--- config.mk ---
export PLATFORM = asap7
export DESIGN_NAME = tx_serial_reg
export DESIGN_NICKNAME = d
export VERILOG_FILES = /design/src/rtl/tx_serial_reg.sv
export SDC_FILE = /design/constraint.sdc
export NUM_CORES = 1
export LEC_CHECK = 0
export ABC_AREA = 1
export BUFFER_PORTS_ARGS = -buffer_cell BUFx3_ASAP7_75t_R
export CAP_MARGIN = 10
export CORE_ASPECT_RATIO = 1.75
export CORE_MARGIN = 2.5
export CORE_UTILIZATION = 61
export CORNER = WC
export DETAILED_ROUTE_END_ITERATION = 16
export PLACE_DENSITY_LB_ADDON = 0.15
export SETUP_SLACK_MARGIN = 50.0
export SLEW_MARGIN = 20
export SYNTH_ARGS = -nofsm -noshare
export SYNTH_HDL_FRONTEND = slang
export SYNTH_SLANG_ARGS = --single-unit
--- constraint.sdc ---
# times in ps, capacitances in fF
create_clock -name clk -period 580 [get_ports clk]
set_clock_uncertainty 20 [all_clocks]
set_input_delay 174 -clock clk [delete_from_list [all_inputs] [get_ports clk]]
set_output_delay 174 -clock clk [all_outputs]
set_load 3 [all_outputs]
--- src/rtl/tx_serial_reg.sv ---
// Parallel-to-serial launcher for one output pad: MSB-first, one bit per clk, from a registered flop.
// An optional launch delay sits between word acceptance and the first bit.
module tx_serial_reg #(
    parameter int   WIDTH    = 16,
    parameter int   LEN_W    = 5,
    parameter int   DLY_W    = 4,
    parameter logic IDLE_LVL = 1'b0
) (
    input  logic             clk,
    input  logic             res_n,
    input  logic [WIDTH-1:0] din,
    input  logic [LEN_W-1:0] len,
    input  logic [DLY_W-1:0] delay,
    input  logic             valid,
    output logic             ready,
    output logic             Q,
    output logic             busy,
    output logic             done
);

    typedef enum logic [1:0] {S_IDLE, S_DELAY, S_SHIFT} state_t;

    localparam logic [LEN_W-1:0] LP_WIDTH = LEN_W'(WIDTH);

    state_t           r_state;
    state_t           w_next;
    logic [WIDTH-1:0] r_sr;
    logic [WIDTH-1:0] w_sr_load;
    logic [LEN_W-1:0] r_bcnt;
    logic [LEN_W-1:0] w_len_eff;
    logic [DLY_W-1:0] r_dcnt;
    logic             r_q;
    logic             r_done;
    logic             w_accept;

    // Out-of-range lengths send the full word; the word is left-aligned so the MSB of the
    // selected field always leaves from sr[WIDTH-1].
    always_comb begin
        w_len_eff = len;
        if (len == '0 || len > LP_WIDTH)
            w_len_eff = LP_WIDTH;
        w_sr_load = din << (LP_WIDTH - w_len_eff);
        w_accept  = valid && ready;
    end

    always_ff @(posedge clk) begin
        if (!res_n)
            r_state <= S_IDLE;
        else
            r_state <= w_next;
    end

    always_comb begin
        w_next = r_state;
        case (r_state)
            S_IDLE:  if (w_accept) w_next = (delay == '0) ? S_SHIFT : S_DELAY;
            S_DELAY: if (r_dcnt == DLY_W'(1)) w_next = S_SHIFT;
            S_SHIFT: if (r_bcnt == '0) w_next = S_IDLE;
            default: w_next = S_IDLE;
        endcase
    end

    always_comb begin
        ready = (r_state == S_IDLE) && res_n;
        busy  = (r_state != S_IDLE);
        Q     = r_q;
        done  = r_done;
    end

    // The first bit is launched on the edge that enters SHIFT, so bcnt holds the bits still
    // pending after it; this gives exactly one idle cycle between back-to-back words.
    always_ff @(posedge clk) begin
        if (!res_n) begin
            r_sr   <= '0;
            r_bcnt <= '0;
            r_dcnt <= '0;
            r_q    <= IDLE_LVL;
            r_done <= 1'b0;
        end else begin
            r_done <= 1'b0;
            case (r_state)
                S_IDLE: begin
                    if (w_accept) begin
                        r_bcnt <= w_len_eff - LEN_W'(1);
                        r_dcnt <= delay;
                        if (delay == '0) begin
                            r_q  <= w_sr_load[WIDTH-1];
                            r_sr <= w_sr_load << 1;
                        end else begin
                            r_sr <= w_sr_load;
                        end
                    end
                end
                S_DELAY: begin
                    r_dcnt <= r_dcnt - DLY_W'(1);
                    if (r_dcnt == DLY_W'(1)) begin
                        r_q  <= r_sr[WIDTH-1];
                        r_sr <= r_sr << 1;
                    end
                end
                S_SHIFT: begin
                    if (r_bcnt != '0) begin
                        r_q    <= r_sr[WIDTH-1];
                        r_sr   <= r_sr << 1;
                        r_bcnt <= r_bcnt - LEN_W'(1);
                    end else begin
                        r_q    <= IDLE_LVL;
                        r_done <= 1'b1;
                    end
                end
                default: r_q <= IDLE_LVL;
            endcase
        end
    end

endmodule

==> results_dict.tcl, run 1 <==
set metrics [dict create \
    fillers 407 \
    period_share_pct 86.54 \
    synthArstFlopShare_pct 0 \
    drcViolationCount 0 \
    placed_cell_area_um2 48.23 \
    p_per_area_nw_per_um2 3815 \
    r2r_slack_ps 78 \
    wl_um 879 \
    cts_sinks 29 \
    syn-num-nets 418 \
    crit_family "buffers and inverters" \
    grt_overflow 0 \
    hold_depth 1 \
    cp_max_fo 6 \
    ys_types 33 \
    worstRegToRegCells 9 \
    slew_violations 0 \
    grt_max_degree 25 \
    via_count 3250 \
    grt_setup_unrepaired "false" \
    clkTransAtPathRegs_ps 31 \
    synth_area_um2 44.29 \
    cp-start-kind "flop" \
    slowest_stage "DFFHQNx1" \
    crit_chain "BUFx2 -> NAND2x2 -> NOR2x1 -> BUFx3" \
    antenna_left 0 \
    root_buffer "BUFx4" \
    irDropWorstVdd_mv 1.441 \
    cap_viol_max_count 0 \
    worst_slack_ps 78.08 \
    place_ws_ps 11.92 \
    end_kind "output pin" \
    crit_type "reg -> out" \
    r2r-start "r_state[1]$_SDFFE_PN0P_" \
    grt_first_pass_wirelength_mm 1.448 \
    detail_route.wl_per_cell_um 1.717 \
    start_util_pct 62.79 \
    r2r-end "r_sr[8]$_SDFFE_PN0P_" \
    die_area_um2 186.2 \
    multiInputGateArea_um2 31.11 \
    cts_tree "done" \
    worst_slew_pin_slew_ps 161.2 \
    cts.path.max_buffers 2 \
    synthCells 390 \
    avgSynthCellArea_um2 0.1136 \
    coreArea_um2 70.54 \
    clock.fmax_ghz 1.992 \
    synth_ff_type "DFFHQNx1" \
    drive_above_1_share_pct 22.33 \
    dr.pass1.iters 4 \
    path_depth 4 \
    drtIter0Drc 44 \
    die_x_um 11.44 \
    die_y_um 16.27 \
    htree_levels 2 \
    tns_ps 0 \
    holdPathEnd "r_bcnt[0]$_SDFFE_PN0P_" \
    clk_latency_ps 79 \
    ys_ff_latch 29 \
    track_usage_pct 5.838 \
    place.gp.congestion 0.5641 \
    yosysWarnings 1 \
    grt_pass1_vias 3110 \
    p_leak_nw 517.3 \
    io_pins 32 \
    required_ps 386 \
    fin_area_um2 49.54 \
    num_rows 41 \
    cp_num_buf_inv 2 \
    cts_buffers 5 \
    routed_via_density 6.348 \
    holdBufCountCts 0 \
    port_buffers 31 \
    holdWs_ps 63.61 \
    setup_viol 0 \
    dp_hpwl_um 742.7 \
    antenna_cells 0 \
    max_stage_delay_ps 83 \
    hp-start "r_bcnt[0]$_SDFFE_PN0P_" \
    layout.nets 457 \
    outcome "finished, final reports clean" \
    hold_viol 0 \
    min_path_type "reg -> reg" \
    critPathArrivalTime_ps 308 \
    regArea_um2 8.471 \
    utilization_pct 70.24 \
    slew_headroom_pct 49.61 \
    ys_seq_area_share_pct 19.09 \
    min_period_ps 501.9 \
    synthToLayoutAreaGrowth_pct 11.85 \
]
## per-stage QoR
step,total power (W),instances
2_1_floorplan,0.0001427,390
3_3_place_gp,0.0001521,499
6_report,0.0001890,512
5_1_grt,0.0001954,512
4_1_cts,0.0001884,508
3_5_place_dp,0.0001528,499
## synth_stat cells (6+ instances only)
library cell / number / area share (%)
AND2x2: 8 / 1.6
INVx1: 36 / 3.6
AND3x1: 13 / 2.6
NAND2x1: 72 / 14
DFFHQNx1: 29 / 19
NAND2x2: 7 / 2.3
NOR2x1: 21 / 4.1
AOI21x1: 58 / 15
BUFx2: 9 / 1.5
OAI21x1: 43 / 11
NAND3x1: 6 / 2.2
AO21x1: 43 / 8.5
## placed cells by master, fill, tap and decap left out, types with 2 or more instances in the layout
cell type,instances
INVx3,3
INVx1,36
AO21x1,43
BUFx5,2
NAND3x1,6
OAI21x1,43
BUFx6f,3
NAND2x2,8
AND2x2,8
NOR2x1,21
OR3x1,5
BUFx3,33
AND3x1,13
BUFx4,5
XNOR2x2,2
INVx4,2
OA21x2,4
XOR2x2,3
AOI211x1,3
NAND2x1,71
AOI21x1,58
OAI22x1,2
BUFx2,16
DFFHQNx1,28
AND4x1,2
## cell type report
cell class,instances,area share [%]
Clock inverter,2,0.2943
Tap cell,82,4.826
Clock buffer,6,1.442
Sequential cell,29,17.10
Inverter,41,4.002
Multi-Input combinational cell,298,62.80
Timing Repair Buffer,54,9.535
## layer usage
layer | global-route usage (%) | vias to the layer above | wire (µm)
M2 | 9.737 | 1724 | 274
M7 | 0 | - | 0
M5 | 2.271 | 0 | 36
M4 | 1.561 | 23 | 63
M1 | - | 1379 | -
M6 | 0 | 0 | 0
M3 | 14.32 | 124 | 505
## where the power goes
part           internal [W]  switching (W)
Sequential        0.0000572     0.00000456
Combinational     0.0000353      0.0000548
Clock             0.0000189      0.0000178
## how the worst max path moves through the flow
stage,start,end
2_1_floorplan,len[4],r_sr[2]$_SDFFE_PN0P_
3_3_place_gp,len[4],r_sr[2]$_SDFFE_PN0P_
3_5_place_dp,len[4],r_sr[2]$_SDFFE_PN0P_
4_1_cts,r_state[1]$_SDFFE_PN0P_,ready
5_1_grt,r_state[1]$_SDFFE_PN0P_,r_sr[8]$_SDFFE_PN0P_
6_report,r_state[0]$_SDFFE_PN0P_,ready
## cell families after synthesis
family | count (synthesis) | share of synthesized area, %
AO/OA/AOI/OAI | 156 | 38.84
flip-flops | 29 | 19.09
XOR/XNOR | 5 | 1.810
buffers and inverters | 63 | 10.80
AND/OR/NAND/NOR | 137 | 29.46
## state kept, by name (all words and copies together) (netlist names)
name	count
done	1
r_sr	16
r_dcnt	4
r_state	2
r_bcnt	5
Q	1
## what timing repair did
item | 4_1_cts | 5_1_grt
endpoints found under the setup margin | 1 | 1
pin swaps | 0 | 1
resized for setup | 1 | 0
gates cloned | 0 | 0
hold endpoints to repair | 0 | 0
setup buffers | 1 | 4
Note: power is estimated with default switching activity, not from simulation.
==> inputs of run 2 (changes only) <==
GPL_TIMING_DRIVEN = 0   (was unset)
MAX_ROUTING_LAYER = M5   (was unset)
==> results_dict.tcl, run 2 (synthesis results as in run 1) <==
set metrics [dict create \
    cts_tree "done" \
    grt_max_degree 11 \
    cap_viol_max_count 0 \
    grt_pass1_vias 3235 \
    cp-start-kind "input pin" \
    num_rows 41 \
    antenna_cells 0 \
    top_register "r_sr" \
    pwr-share-seq_pct 32.1 \
    irDropWorstVdd_mv 1.375 \
    die_x_um 11.44 \
    via_count 3259 \
    die_y_um 16.27 \
    cts_buffers 5 \
    wl_um 921 \
    hold_viol 0 \
    drtIter0Drc 43 \
    synthToLayoutAreaGrowth_pct 13.03 \
    port_buffers 28 \
    drive_above_1_share_pct 21.60 \
    slew_headroom_pct 66.22 \
    drcViolationCount 0 \
    final_cell_mix "NAND2x1 (71), AOI21x1 (58), AO21x1 (43), OAI21x1 (43), INVx1 (35)" \
    antenna_left 0 \
    place.gp.congestion 0.6246 \
    io_pins 32 \
    cts.path.max_buffers 2 \
    cp_max_fo 8 \
    slew_violations 0 \
    fin_area_um2 50.07 \
    detail_route.wl_per_cell_um 1.813 \
    clkTransAtPathRegs_ps 33 \
    period_share_pct 88.73 \
    layout.nets 453 \
    die_area_um2 186.2 \
    dp_hpwl_um 806.1 \
    cts_sinks 29 \
    critPathArrivalTime_ps 321 \
    gr-usage-m3_pct 15.60 \
    clk_latency_ps 80 \
    required_ps 386 \
    gr-usage-m4_pct 1.940 \
    p_switching_w 0.00007830 \
    dr.pass1.iters 3 \
    combPwrFrac_pct 48.6 \
    fillers 426 \
    htree_levels 2 \
    tns_ps 0 \
    start_util_pct 62.79 \
    root_buffer "BUFx4" \
    clock.fmax_ghz 1.943 \
    p_sw_share_pct 40.80 \
    clkPwrFrac_pct 19.3 \
    placed_cell_area_um2 49.19 \
    grt_first_pass_wirelength_mm 1.517 \
    grt_overflow 0 \
    top_regs "r_sr (16), r_bcnt (5), r_dcnt (4)" \
    largest_reg_flops 16 \
    coreArea_um2 70.54 \
    setup_viol 0 \
    p_per_area_nw_per_um2 3834 \
    p_leak_nw 530.8 \
    track_usage_pct 8.077 \
    routed_via_density 6.415 \
    grt_setup_unrepaired "false" \
    worst_slew_pin_slew_ps 108.1 \
    intPower_w 0.0001131 \
    outcome "finished, final reports clean" \
    holdWs_ps 64.48 \
    end_kind "output pin" \
    grt.m2_usage_pct 9.314 \
    grt-busiest-layer "M3" \
    min_path_type "reg -> reg" \
    min_period_ps 514.6 \
    layout_commonest_cell "NAND2x1" \
    cts_setup_buffers 0 \
    crit_type "in -> out" \
]
run 2: repair_timing:
item,4_1_cts,5_1_grt
hold buffers,0,0
endpoints found under the setup margin,1,0
hold endpoints to repair,0,0
resized for setup,1,0
run 2: area by class of cell:
cell class              count  area (µm²)  area share, %
multi-input cells         298       31.11          62.14
flip-flops and latches     29       8.456          16.89
clock buffers               6      0.7144          1.427
well taps                  82       2.391          4.776
repair buffers             28       2.449          4.892
clock inverters             2      0.1458         0.2912
inverters                  41       1.997          3.990
plain buffers              22       2.799          5.591
run 2: worst paths after layout:
| kind | start | to | slack (ps) | depth (start not counted) |
|---|---|---|---|---|
| worst min-delay path | r_bcnt[0]$_SDFFE_PN0P_ | r_bcnt[0]$_SDFFE_PN0P_ | 64 | 1 |
| worst max-delay path | res_n | ready | 65 | 4 |
| worst max register to register | r_state[0]$_SDFFE_PN0P_ | r_sr[5]$_SDFFE_PN0P_ | 94 | 9 |
| worst min register to register | r_bcnt[0]$_SDFFE_PN0P_ | r_bcnt[0]$_SDFFE_PN0P_ | 64 | 1 |
run 2: metal layers:
layer	up-vias	wire length [µm]
M7	-	0
M6	0	0
M5	0	47
M4	21	64
M3	90	548
M2	1776	261
M1	1372	-
run 2: through the flow:
step                      util [%]  cells  total power (W)  setup slack [ps]
after global placement       69.74    500        0.0001553             18.32
after detailed placement     69.74    500        0.0001565             12.85
after CTS                    70.98    508        0.0001921             63.31
after floorplan                  -    390        0.0001427             48.76
final                        70.98    508        0.0001919             65.37
after global routing         70.98    508        0.0001987             57.70
run 2: critical path, stage by stage:
cell    delay, ps
BUFx2          40
INVx2          35
NOR2x1         32
BUFx3          38
run 2: power groups by stage:
stage	registers, W	logic, W	clock network (W)
after CTS	0.0000616	0.0000934	0.0000371
final	0.0000617	0.0000933	0.0000370
after detailed placement	0.0000634	0.0000931	0
after floorplan	0.0000628	0.0000800	0
after global routing	0.0000620	0.0000980	0.0000387
after global placement	0.0000633	0.0000920	0
